`src/rtl/inst_mem_pkg.sv`:
```
// Shared definitions for the instruction-memory burst engine:
// FSM state encoding, burst length helper and read-latency range check.
package inst_mem_pkg;

   typedef enum logic [1:0] {
      ST_IDLE  = 2'd0,
      ST_READ  = 2'd1,
      ST_DRAIN = 2'd2
   } state_t;

   localparam int MIN_READ_LATENCY = 1;
   localparam int MAX_READ_LATENCY = 3;

   // Words per cache line for a given offset-field width.
   function automatic int burst_len(input int block_offset_width);
      return 1 << block_offset_width;
   endfunction

   // BRAM latencies the beat pipeline is built for.
   function automatic bit read_latency_ok(input int lat);
      return (lat >= MIN_READ_LATENCY) && (lat <= MAX_READ_LATENCY);
   endfunction

endpackage

```
`src/rtl/inst_burst_reader_lat_pipe.sv`:
```
// lat_pipe: DEPTH-stage shift register carrying {valid,last} alongside the
// BRAM read pipeline. Async clear on reset, synchronous flush on abort.
// busy reports that at least one beat is still in flight.
module lat_pipe #(
   parameter int DEPTH = 1
) (
   input  logic clk,
   input  logic rst_n,
   input  logic flush,
   input  logic in_valid,
   input  logic in_last,
   output logic out_valid,
   output logic out_last,
   output logic busy
);

   logic [DEPTH-1:0] valid_q;
   logic [DEPTH-1:0] last_q;

   // Shift valid/last one stage per cycle; flush drops everything in flight.
   always_ff @(posedge clk or negedge rst_n) begin
      if (!rst_n) begin
         valid_q <= '0;
         last_q  <= '0;
      end else if (flush) begin
         valid_q <= '0;
         last_q  <= '0;
      end else begin
         valid_q[0] <= in_valid;
         last_q[0]  <= in_last;
         for (int i = 1; i < DEPTH; i++) begin
            valid_q[i] <= valid_q[i-1];
            last_q[i]  <= last_q[i-1];
         end
      end
   end

   assign out_valid = valid_q[DEPTH-1];
   assign out_last  = last_q[DEPTH-1];
   assign busy      = |valid_q;

endmodule

```
`src/rtl/inst_burst_reader.sv`:
```
// inst_burst_reader: streams one cache line (BURST_LEN words) from a
// synchronous BRAM to the instruction cache for each miss request.
// Optional performance counters are enabled with macro INST_BURST_PERF_EN.
//
// Beat interface: mem_read is meaningful only in cycles where mem_read_valid
// is high; there is no back-pressure, every valid beat is consumed in the
// cycle it appears. mem_last accompanies the final beat of a line.
// The request side is level based: mem_req_op stays high for the whole miss,
// and dropping it during issue aborts the burst.
module inst_burst_reader
   import inst_mem_pkg::*;
#(
   parameter int DATA_WIDTH         = 32,
   parameter int ADDR_WIDTH         = 16,
   parameter int BLOCK_OFFSET_WIDTH = 5,
   parameter int READ_LATENCY       = 1
) (
   input  logic                  clk,
   input  logic                  rst_n,
   input  logic [ADDR_WIDTH-1:0] mem_addr,
   input  logic                  mem_req_op,
   output logic [DATA_WIDTH-1:0] mem_read,
   output logic                  mem_read_valid,
   output logic                  mem_last,
   output logic [ADDR_WIDTH-1:0] bram_addr,
   output logic                  bram_en,
   input  logic [DATA_WIDTH-1:0] bram_dout,
`ifdef INST_BURST_PERF_EN
   output logic [31:0]           perf_bursts,
   output logic [31:0]           perf_stall,
`endif
   output state_t                dbg_state
);

   localparam int BOW       = BLOCK_OFFSET_WIDTH;
   localparam int CW        = BOW + 1;
   localparam int BURST_LEN = burst_len(BOW);
   localparam logic [CW-1:0] LAST_IDX = CW'(BURST_LEN - 1);

   if (!read_latency_ok(READ_LATENCY)) begin : g_bad_latency
      $error("inst_burst_reader: READ_LATENCY must be in 1..3");
   end

   state_t                 state;
   state_t                 state_nxt;
   logic [ADDR_WIDTH-BOW-1:0] line_q;
   logic [CW-1:0]          issue_cnt;
   logic                   seen_low;
   logic                   issue;
   logic                   abort;
   logic                   issue_last;
   logic                   pipe_busy;

   // Offset bits of the request are replaced by issue_cnt, never consumed.
   logic unused_addr_bits;
   assign unused_addr_bits = &{1'b0, mem_addr[BOW-1:0]};

   // State register.
   always_ff @(posedge clk or negedge rst_n) begin
      if (!rst_n) begin
         state <= ST_IDLE;
      end else begin
         state <= state_nxt;
      end
   end

   // Next-state logic plus per-cycle issue/abort strobes.
   always_comb begin
      state_nxt = state;
      issue     = 1'b0;
      abort     = 1'b0;
      case (state)
         ST_IDLE: begin
            if (mem_req_op) begin
               state_nxt = ST_READ;
            end
         end
         ST_READ: begin
            if (!mem_req_op) begin
               abort     = 1'b1;
               state_nxt = ST_IDLE;
            end else begin
               issue = 1'b1;
               if (issue_cnt == LAST_IDX) begin
                  state_nxt = ST_DRAIN;
               end
            end
         end
         ST_DRAIN: begin
            // The request may stay high one stale cycle after mem_last;
            // once it has been seen low we leave as soon as beats retire.
            if (!pipe_busy && (!mem_req_op || seen_low)) begin
               state_nxt = ST_IDLE;
            end
         end
         default: state_nxt = ST_IDLE;
      endcase
   end

   // Line address capture, issue counter and request-dropped tracking.
   always_ff @(posedge clk or negedge rst_n) begin
      if (!rst_n) begin
         line_q    <= '0;
         issue_cnt <= '0;
         seen_low  <= 1'b0;
      end else begin
         case (state)
            ST_IDLE: begin
               issue_cnt <= '0;
               seen_low  <= 1'b0;
               if (mem_req_op) begin
                  line_q <= mem_addr[ADDR_WIDTH-1:BOW];
               end
            end
            ST_READ: begin
               if (issue) begin
                  issue_cnt <= issue_cnt + CW'(1);
               end
            end
            ST_DRAIN: begin
               if (!mem_req_op) begin
                  seen_low <= 1'b1;
               end
            end
            default: begin
               issue_cnt <= '0;
            end
         endcase
      end
   end

   assign issue_last = issue && (issue_cnt == LAST_IDX);
   assign bram_en    = issue;
   assign bram_addr  = issue ? {line_q, issue_cnt[BOW-1:0]} : '0;
   assign mem_read   = bram_dout;
   assign dbg_state  = state;

   lat_pipe #(
      .DEPTH(READ_LATENCY)
   ) u_lat_pipe (
      .clk      (clk),
      .rst_n    (rst_n),
      .flush    (abort),
      .in_valid (issue),
      .in_last  (issue_last),
      .out_valid(mem_read_valid),
      .out_last (mem_last),
      .busy     (pipe_busy)
   );

`ifdef INST_BURST_PERF_EN
   // Saturating counters: completed lines and cycles spent busy.
   always_ff @(posedge clk or negedge rst_n) begin
      if (!rst_n) begin
         perf_bursts <= '0;
         perf_stall  <= '0;
      end else begin
         if (mem_last && (perf_bursts != 32'hFFFF_FFFF)) begin
            perf_bursts <= perf_bursts + 32'd1;
         end
         if ((state != ST_IDLE) && (perf_stall != 32'hFFFF_FFFF)) begin
            perf_stall <= perf_stall + 32'd1;
         end
      end
   end
`endif

endmodule

```
`config.mk`:
```
export PLATFORM = ihp-sg13g2
export DESIGN_NAME = inst_burst_reader
export DESIGN_NICKNAME = d
export VERILOG_FILES = /design/src/rtl/inst_mem_pkg.sv /design/src/rtl/inst_burst_reader_lat_pipe.sv /design/src/rtl/inst_burst_reader.sv
export SDC_FILE = /design/constraint.sdc
export NUM_CORES = 1
export LEC_CHECK = 0
export BUFFER_PORTS_ARGS = -buffer_cell sg13g2_buf_2
export CAP_MARGIN = 20
export CORE_MARGIN = 24
export CORE_UTILIZATION = 25
export CTS_CLUSTER_DIAMETER = 120
export DETAILED_ROUTE_END_ITERATION = 10
export HOLD_SLACK_MARGIN = 0.02
export MAX_ROUTING_LAYER = Metal4
export SKIP_LAST_GASP = 1
export SYNTH_ARGS = -nofsm -noshare
export SYNTH_HDL_FRONTEND = slang
export SYNTH_SLANG_ARGS = --single-unit
export TNS_END_PERCENT = 10
```
`constraint.sdc`:
```
create_clock -name clk -period 2 [get_ports clk]
set_input_delay 0.2 -clock clk [delete_from_list [all_inputs] [get_ports clk]]
set_output_delay 0.2 -clock clk [all_outputs]
set_load 0.01 [all_outputs]
```
-- Word-level counts from Yosys, hierarchy flattened
Index checks and enable logic that the tools add are counted.
Widths: inputs -> output; s select.
- register bits: 22
- input bits: 51
- output and inout port bits: 53
- word-level logic and storage cells: 43
- add/sub/neg operators: 1
- equal/unequal tests: 8
- multiplexer cells: 16
- bitwise gates (word level): 1
- reduce and logical (&&, ||, !) cells: 11
- operator list (kind ; number):
    $mux 16 ; 1
    $pmux 6 s2 ; 1
    $mux 2 ; 4
    $ne 2x2->1 const B ; 4
    $mux 1 ; 7
    $add 6x1->6 const B ; 1
    $eq 6x5->1 const B ; 1
    $mux 6 ; 1
    $pmux 2 s3 ; 1
    $reduce_and 2->1 ; 3
    $ne 3x3->1 const B ; 1
    $reduce_and 3->1 ; 1
    $eq 2x1->1 const B ; 1
    $eq 2x2->1 const B ; 1
    $logic_and 1x1->1 ; 2
    $logic_not 1->1 ; 2
    $logic_not 2->1 ; 1
    $pmux 1 s2 ; 1
    $reduce_bool 2->1 ; 1
    $logic_or 1x1->1 ; 1
    $not 1->1 ; 1

-- Logic depth before layout (Yosys ltp)
Gate-level depths: netlist of run 1.
- depth after elaboration: 5
- mapped depth: 5
- depth with buffers taken out: 4

-- Modules after synthesis
A second synthesis of run 1 with hierarchy kept.
- cells, all modules: 139
- area, all modules: 2249.9 µm²
- by module, submodules not included (module ; instances ; cells each ; area an instance (µm²) ; seq. area each (µm²)):
    inst_burst_reader ; 1 ; 134 ; 2126.5 ; 979.8
    lat_pipe ; 1 ; 5 ; 123.4 ; 98.0

-- Worst setup path after synthesis of run 1
Ideal clock, no wire load.
- path type: reg-to-output
- start: register state[0] (netlist: dbg_state[0])
- end: output port bram_addr[10]
- data arrival time: 657 ps
- data required time: 1800 ps
- path slack: 1143 ps
- stages on the path, launching flop included: 6
- buffers on the path: 2
- cells stage by stage: dfrbpq_1 buf_8 nand2_1 inv_4 buf_8 and2_1
- longest elaborated chain between the ends: 3
- ends and longest elaborated chain (element ; line ; text):
    start, declared ; inst_burst_reader.sv:44 ; state_t state;
    start signal, assigned ; inst_burst_reader.sv:63 ; state <= state_nxt;
    $eq 2x1->1 ; inst_burst_reader.sv:72 ; case (state)
    $mux 1 ; inst_burst_reader.sv:72 ;
    via bram_en ; inst_burst_reader.sv:26 ; output logic bram_en,
    $mux 16 ; inst_burst_reader.sv:134 ; assign bram_addr = issue ? {line_q, issue_cnt[BOW-1:0]} : '0;
    end, declared ; inst_burst_reader.sv:25 ; output logic [ADDR_WIDTH-1:0] bram_addr,
The timed path passes the listed nets, and every way through them passes these cells.

-- Final worst setup path of run 1
- start: register state[0] (netlist: dbg_state[0])
- end: output port bram_addr[6]
- longest elaborated chain between the ends: 3
- ends and longest elaborated chain (element ; line):
    $eq 2x1->1 ; inst_burst_reader.sv:72
    $mux 1 ; inst_burst_reader.sv:72
    $mux 16 ; inst_burst_reader.sv:134
Every way passes these cells.

==> results of run 1 <==
per-layer routing:
layer   track usage  up-vias  share of wire
Metal3       0.0452       23           0.44
Metal2       0.0777      369           0.54
Metal1            -      443              -
Metal5            -        -              0
Metal4      0.00140        0          0.017
registers in the layout, summed over array words and instances, names as in the netlist:
| register | cells |
|---|---|
| seen_low | 1 |
| u_lat_pipe.out_last | 1 |
| u_lat_pipe.busy | 1 |
| dbg_state | 2 |
| line_q | 11 |
| issue_cnt | 6 |
metrics by stage:
stage / hold slack [ps] / cell area, µm² / util
detailed placement: 302 / 2260 / 0.266
CTS: 189 / 2340 / 0.276
finish: 193 / 2340 / 0.276
global route: 178 / 2340 / 0.276
floorplan: 286 / 2200 / -
global placement: 302 / 2260 / 0.266
path summary, 6_finish.rpt:
kind | start | to | slack [ps] | cells past startpoint
max in group asynchronous | rst_n | line_q[3]$_DFFE_PN0P_ | 1500 | 2
max | dbg_state[0]$_DFFE_PN0P_ | bram_addr[6] | 630 | 6
min reg2reg | line_q[5]$_DFFE_PN0P_ | line_q[5]$_DFFE_PN0P_ | 320 | 1
min | mem_addr[13] | line_q[8]$_DFFE_PN0P_ | 190 | 2
max reg2reg | dbg_state[1]$_DFFE_PN0P_ | line_q[6]$_DFFE_PN0P_ | 920 | 4
min in group asynchronous | rst_n | dbg_state[0]$_DFFE_PN0P_ | 210 | 1
cells in the final DEF (no fill, tap or decap):
master / instances
buf_2: 34
dfrbpq_1: 22
and2_1: 19
mux2_1: 9
nand2_1: 7
buf_1: 7
o21ai_1: 6
nor2_1: 5
buf_4: 5
nor2b_2: 3
inv_1: 3
and3_1: 2
nand4_1: 2
nand3b_1: 2
a21oi_1: 2
nand3_1: 2
nor4_1: 2
or3_1: 2
mux2_2: 2
xor2_1: 2
xnor2_1: 2
inv_4: 1
nor2b_1: 1
nand2b_2: 1
a21o_1: 1
worst max-delay path, stage by stage (launching register included):
cell and delay (ps):
dfrbpq_1 190, buf_1 180, nand2_1 180, inv_4 80, buf_1 150, and2_1 120
buf_2 90
cells by family after synthesis:
| family | count (synthesis) | synth area share |
|---|---|---|
| AO/OA/AOI/OAI | 9 | 0.0387 |
| flip-flops | 22 | 0.489 |
| XOR/XNOR | 4 | 0.0264 |
| multiplexers | 11 | 0.0923 |
| buffers and inverters | 37 | 0.145 |
| AND/OR/NAND/NOR | 48 | 0.208 |
cell type report:
type / count / area, µm² / share of cell area
Sequential cell: 22 / 1080 / 0.460
Inverter: 2 / 16.3 / 0.00697
Clock inverter: 2 / 10.9 / 0.00465
Timing Repair Buffer: 41 / 359 / 0.153
Multi-Input combinational cell: 72 / 806 / 0.344
Clock buffer: 5 / 72.6 / 0.0310
power by group:
| part | switching [W] | internal, W |
|---|---|---|
| clock network | 0.0000981 | 0.0000951 |
| logic | 0.0000567 | 0.0000716 |
| registers | 0.0000232 | 0.000669 |
==> results.json, run 1 <==
{
  "vias_per_cell": 5.80,
  "post_cts_resized": 0,
  "arrival_ps": 1170,
  "layout_setup_ws_ps": 629,
  "cts_tree": "built",
  "numCtsBuffers": 5,
  "cts_sinks": 22,
  "n_antenna_cell": 0,
  "grt_usage": 0.0418,
  "start_kind": "register",
  "io_buffers": 34,
  "worst_slew_pin_slew_ps": 232,
  "avgSynthCellArea_um2": 16.8,
  "drc": 0,
  "fillers": 590,
  "crit_required_ps": 1800,
  "worstSkewPairLatency_ps": 190,
  "synth_cells": 131,
  "hpwl_um": 3400,
  "clk_pin_slew_ps": 50,
  "ys_ff_latch": 22,
  "worstPathMaxFanout": 8,
  "final_max_slew_viol_count": 0,
  "yosysTopAreaCell": "dfrbpq_1",
  "antenna_found_initial": 0,
  "min_period_ps": 1370,
  "final-setup-viol-count": 0,
  "vias": 835,
  "yosys-top-cells-count": "buf_1, dfrbpq_1, and2_1, mux2_1, nand2_1",
  "tns_ps": 0,
  "drtPass1Iterations": 4,
  "ir_drop_mv": 2.01,
  "grt_pass1_vias": 918,
  "syn_to_final_growth_pct": 6.34,
  "wl_metal4_um": 71,
  "wl_um": 4160,
  "hold_viol": 0,
  "synth_fp_nets": 182,
  "drv_fanout": 0,
  "yosysUniqueCellTypes": 24,
  "rsz0062_at_grt": "false",
  "status": "finished clean",
  "dp_cells": 137,
  "ctsLongestPathBuffers": 2,
  "n_tap_cell": 0,
  "p_leak_nw": 393,
  "cts_root_buf": "buf_4",
  "drv_cap": 0,
  "synth_most_common_cell": "buf_1",
  "dp_slack_ps": 790,
  "netlist_area_mm2": 0.00220,
  "fin_skew_ps": 5.23,
  "synth_top_area_share": 0.489,
  "cts_htree_levels": 2,
  "yosys_warnings": 1,
  "globalplace.congestion": 0.594,
  "fin_nets": 195,
  "max_freq_ghz": 0.730,
  "ant_nets": 0,
  "boundaryPins": 104,
  "drive_above_1_share": 0.319,
  "grt_overflow": 0,
  "fin_cells": 144,
  "start_util": 0.259,
  "relSlewSlack": 0.907,
  "path_class": "register to output port",
  "hold_buffers": 0,
  "grt_max_degree": 9,
  "synthFlopType": "dfrbpq_1",
  "powerDensity_mw_per_mm2": 433,
  "die_h_um": 142,
  "cts_setup_buffers": 0,
  "grt_pass1_wl_um": 6230,
  "core_mm2": 0.00849,
  "end_kind": "output port",
  "dieWidth_um": 142,
  "wl_per_cell_um": 28.9,
  "std_cell_rows": 24,
  "timing.final.crit_share": 0.685,
  "hold_path_class": "input pin to register",
  "die_area_mm2": 0.0201,
  "drt_first_iter_violations": 25,
  "wl_metal3_um": 1850,
  "wl_metal2_um": 2240,
  "seq_area_frac_synth": 0.489,
  "p_total_w": 0.00101,
  "yosys-top-cells-area": "dfrbpq_1, buf_1, and2_1"
}
(Power assumes the default switching activity.)
==> run 2, diff against run 1 <==
==> constraint.sdc (replaced) <==
create_clock -name clk -period 1.2 [get_ports clk]
set_input_delay 0.12 -clock clk [delete_from_list [all_inputs] [get_ports clk]]
set_output_delay 0.12 -clock clk [all_outputs]
set_load 0.01 [all_outputs]
==> results.json, run 2 (synthesis gave the netlist of run 1 again) <==
{
  "path_buf_inv": 3,
  "critPathSlowestCell": "dfrbpq_1",
  "drtPass1Iterations": 4,
  "min_period_ps": 1090,
  "path_common_cell": "buf_2",
  "dp_cells": 138,
  "drc": 0,
  "hold_buffers": 0,
  "cts_root_buf": "buf_4",
  "fillers": 607,
  "start_util": 0.259,
  "crit_required_ps": 1080,
  "arrival_ps": 970,
  "ir_drop_mv": 3.00,
  "largest_register_ffs": 11,
  "end_kind": "output port",
  "design_area_mm2": 0.00236,
  "fin_nets": 196,
  "path_depth": 6,
  "dp_slack_ps": 216,
  "max_flop_register": "line_q",
  "fin_skew_ps": 5.70,
  "powerDensity_mw_per_mm2": 719,
  "worstSkewPairLatency_ps": 190,
  "cts_setup_buffers": 0,
  "antenna_found_initial": 0,
  "vias": 835,
  "final_common_cell": "buf_2",
  "drt_first_iter_violations": 26,
  "boundaryPins": 104,
  "p_leak_nw": 387,
  "wl_um": 4320,
  "relSlewSlack": 0.908,
  "rr_worst_depth": 4,
  "std_cell_rows": 24,
  "io_buffers": 34,
  "cts_sinks": 22,
  "wl_per_cell_um": 29.8,
  "status": "finished clean",
  "layout_common_cells": "buf_2, dfrbpq_1, and2_1",
  "grt_max_degree": 9,
  "max_freq_ghz": 0.915,
  "hold_path_class": "input pin to register",
  "hold_viol": 0,
  "syn_to_final_growth_pct": 7.08,
  "layout_setup_ws_ps": 107,
  "grt_overflow": 0,
  "whs_ps": 113,
  "drv_cap": 0,
  "fin_cells": 145,
  "worstPathMaxFanout": 8,
  "final-setup-viol-count": 0,
  "drv_fanout": 0,
  "vias_per_cell": 5.76,
  "clk_pin_slew_ps": 50,
  "timing.final.crit_share": 0.911,
  "grt_pass1_vias": 894,
  "ant_nets": 0,
  "final_max_slew_viol_count": 0,
  "crit_family": "simple AND/OR/NAND/NOR gates",
  "placedInstanceArea_mm2": 0.00227,
  "wl_metal3_um": 1780,
  "start_kind": "register",
  "core_mm2": 0.00849,
  "cts_tree": "built",
  "cts_htree_levels": 2,
  "hpwl_um": 3480,
  "ctsLongestPathBuffers": 2,
  "worst_slew_pin_slew_ps": 231,
  "die_h_um": 142,
  "dieWidth_um": 142,
  "drive_above_1_share": 0.345,
  "numCtsBuffers": 5,
  "grt_pass1_wl_um": 6340,
  "path_class": "register to output port",
  "wl_metal4_um": 68,
  "die_area_mm2": 0.0201,
  "grt_usage": 0.0425,
  "n_antenna_cell": 0,
  "final_util": 0.278,
  "n_tap_cell": 0,
  "wl_metal2_um": 2470,
  "worstHoldPathCells": 2,
  "globalplace.congestion": 0.592,
  "slowest_delay_ps": 240,
  "crit_chain": "nor2b_2 -> nand2_2 -> inv_4 -> buf_2 -> and2_1 -> buf_2"
}
==> run 2: per-layer routing <==
layer,GRT usage,share of wire,vias to the layer above
Metal4,0.00140,0.016,0
Metal5,-,0,-
Metal3,0.0436,0.41,24
Metal1,-,-,449
Metal2,0.0821,0.57,362
==> run 2: repair_timing <==
action / 4_1_cts / 5_1_grt
endpoints found under the setup margin: 0 / 13
hold endpoints to repair: 0 / 0
resized for setup: 0 / 2
==> run 2: worst paths after layout <==
check,startpoint,slack [ps],to
max,dbg_state[1]$_DFFE_PN0P_,110,bram_addr[6]
min,mem_addr[14],110,line_q[9]$_DFFE_PN0P_
max reg2reg,dbg_state[1]$_DFFE_PN0P_,210,line_q[10]$_DFFE_PN0P_
min reg2reg,line_q[4]$_DFFE_PN0P_,320,line_q[4]$_DFFE_PN0P_
max in group asynchronous,rst_n,820,line_q[4]$_DFFE_PN0P_
min in group asynchronous,rst_n,320,u_lat_pipe.busy$_DFF_PN0_
==> run 2: per-stage QoR <==
stage / total power, W / TNS [ps]
2_1_floorplan: 0.00135 / 0
3_3_place_gp: 0.00138 / 0
3_5_place_dp: 0.00139 / 0
4_1_cts: 0.00172 / 0
5_1_grt: 0.00178 / -0.363
6_report: 0.00169 / 0
==> run 2: area by class of cell <==
class,count,area (µm²),area share
Timing Repair Buffer,42,372,0.158
Clock inverter,2,10.9,0.00462
Inverter,2,16.3,0.00692
Clock buffer,5,72.6,0.0308
Sequential cell,22,1080,0.457
Multi-Input combinational cell,72,809,0.343
==> run 2: power breakdown <==
part / switching [W] / internal [W] / total [W]
Clock: 0.000166 / 0.000159 / 0.000325
Sequential: 0.0000398 / 0.00112 / 0.00116
Combinational: 0.0000923 / 0.000122 / 0.000214
==> run 3, diff against run 2 <==
--- a/config.mk
+++ b/config.mk
@@ -5,6 +5,7 @@
 export SDC_FILE = /design/constraint.sdc
 export NUM_CORES = 1
 export LEC_CHECK = 0
+export ABC_AREA = 1
 export BUFFER_PORTS_ARGS = -buffer_cell sg13g2_buf_2
 export CAP_MARGIN = 20
 export CORE_MARGIN = 24
==> results.json, run 3 <==
{
  "yosys-top-cells-area": "dfrbpq_1, buf_1, mux2_1",
  "vias_per_cell": 5.32,
  "relSlewSlack": 0.915,
  "drive_above_1_share": 0.345,
  "dieWidth_um": 138,
  "rsz0062_at_grt": "false",
  "status": "finished clean",
  "yosysTopAreaCell": "dfrbpq_1",
  "avgSynthCellArea_um2": 16.1,
  "seq_area_frac_synth": 0.528,
  "synth_comb_area_leader": "buffers and inverters",
  "max_freq_ghz": 0.935,
  "drt_first_iter_violations": 41,
  "layout_setup_ws_ps": 130,
  "max_flop_register": "line_q",
  "fin_nets": 193,
  "die_area_mm2": 0.0191,
  "hold_path_class": "input pin to register",
  "grt_overflow": 0,
  "placedInstanceArea_mm2": 0.00214,
  "drtPass1Iterations": 4,
  "layout_common_cells": "buf_2, dfrbpq_1, inv_1",
  "dp_slack_ps": 211,
  "synthFlopType": "dfrbpq_1",
  "largest_register_ffs": 11,
  "cts_htree_levels": 2,
  "std_cell_rows": 23,
  "path_class": "register to output port",
  "synth_most_common_cell": "buf_1",
  "final_common_cell": "buf_2",
  "min_period_ps": 1070,
  "cts_sinks": 22,
  "hpwl_um": 2950,
  "regArea_mm2": 0.00108,
  "cts_root_buf": "buf_4",
  "powerDensity_mw_per_mm2": 802,
  "grt_pass1_vias": 831,
  "die_h_um": 138,
  "crit_family": "buffers and inverters",
  "ctsLongestPathBuffers": 2,
  "antenna_found_initial": 0,
  "final-setup-viol-count": 0,
  "ff2ff_setup_slack_ps": 320,
  "globalRoute.busiestLayer": "Metal2",
  "synth_top_area_share": 0.528,
  "grt_max_degree": 9,
  "end_kind": "output port",
  "ant_nets": 0,
  "wl_metal4_um": 33,
  "crit_required_ps": 1080,
  "use_metal4": 0.000238,
  "metal2_usage": 0.0603,
  "cts_tree": "built",
  "netlist_area_mm2": 0.00204,
  "wl_metal3_um": 1600,
  "io_buffers": 34,
  "n_antenna_cell": 0,
  "start_util": 0.260,
  "yosys-top-cells-count": "buf_1, dfrbpq_1, mux2_1, nor2b_1, inv_1",
  "synth_fp_nets": 178,
  "timing.final.crit_share": 0.891,
  "design_area_mm2": 0.00223,
  "critPathSlowestCell": "dfrbpq_1",
  "yosys_warnings": 1,
  "crit_chain": "inv_4 -> nand2_2 -> nor2_2 -> inv_4 -> buf_1 -> nor2_1 -> buf_2",
  "wl_metal2_um": 1910,
  "multiInputGateArea_um2": 626,
  "start_kind": "register",
  "boundaryPins": 104,
  "synth_compound_area_frac": 0.0489,
  "core_mm2": 0.00785,
  "p_total_w": 0.00179,
  "numCtsBuffers": 5,
  "vias": 756,
  "final_max_slew_viol_count": 0,
  "drv_fanout": 0,
  "slowest_delay_ps": 200,
  "syn_to_final_growth_pct": 9.42,
  "path_buf_inv": 4,
  "worstPathMaxFanout": 8,
  "n_tap_cell": 0,
  "globalplace.congestion": 0.603,
  "grt_pass1_wl_um": 5270,
  "wl_um": 3550,
  "path_common_cell": "inv_4",
  "yosysUniqueCellTypes": 17,
  "worst_slew_pin_slew_ps": 214,
  "synth_xor_area_frac": 0,
  "wl_per_cell_um": 25.0,
  "tns_ps": 0,
  "drv_cap": 0,
  "ys_ff_latch": 22,
  "grt_use_metal3": 0.0451,
  "yosys.area_share.simple": 0.160,
  "synth_mux_area_frac": 0.0978,
  "arrival_ps": 950,
  "p_leak_nw": 359,
  "drc": 0,
  "fillers": 545,
  "grt_usage": 0.0361,
  "clk_pin_slew_ps": 40,
  "hold_viol": 0,
  "worstSkewPairLatency_ps": 190,
  "synth_cells": 127,
  "ir_drop_mv": 2.23,
  "fin_skew_ps": 4.84
}
run 3: final cells by class:
type                    count  area share
clock buffers               5      0.0325
clock inverters             2     0.00487
inverters                  12      0.0341
multi-input cells          59       0.280
flip-flops and latches     22       0.483
repair buffers             42       0.165
run 3: repair_timing:
item / in CTS / in global routing
setup endpoints to repair: 4 / 11
hold endpoints to repair: 0 / 0
pin swaps: 1 / 0
setup buffers: 1 / 0
resized for setup: 0 / 2
cloned: 0 / 0
hold buffers: 0 / 0
run 3: per-layer routing:
| layer | up-vias | part of all wire |
|---|---|---|
| Metal1 | 415 | - |
| Metal2 | 333 | 0.54 |
| Metal3 | 8 | 0.45 |
| Metal4 | 0 | 0.0093 |
| Metal5 | - | 0 |
run 3: worst paths after layout:
kind / endpoint / cells past startpoint / from
setup / recovery: bram_addr[2] / 7 / dbg_state[1]$_DFFE_PN0P_
hold / removal: line_q[6]$_DFFE_PN0P_ / 2 / mem_addr[11]
setup reg to reg: line_q[5]$_DFFE_PN0P_ / 3 / dbg_state[0]$_DFFE_PN0P_
hold reg to reg: issue_cnt[5]$_DFFE_PN0P_ / 2 / issue_cnt[5]$_DFFE_PN0P_
max in group asynchronous: line_q[4]$_DFFE_PN0P_ / 2 / rst_n
min in group asynchronous: issue_cnt[4]$_DFFE_PN0P_ / 1 / rst_n
run 3: stage by stage:
| step | instances | util | hold slack, ps |
|---|---|---|---|
| finish | 142 | 0.285 | 123 |
| global route | 142 | 0.285 | 104 |
| CTS | 142 | 0.284 | 112 |
| detailed placement | 134 | 0.273 | 240 |
| global placement | 134 | 0.273 | 240 |
| floorplan | 127 | - | 217 |
run 3: cells by family (layout without fill, tap and decap cells):
kind of cell    Yosys count  in the layout
compound gates           11             11
buf+inv                  46             61
flops                    22             22
mux                      11             11
simple gates             37             37
run 3: power breakdown:
part	internal (W)	switching [W]
clock	0.000158	0.000157
combinational	0.000155	0.000119
sequential	0.00115	0.0000503
total	0.00146	0.000326
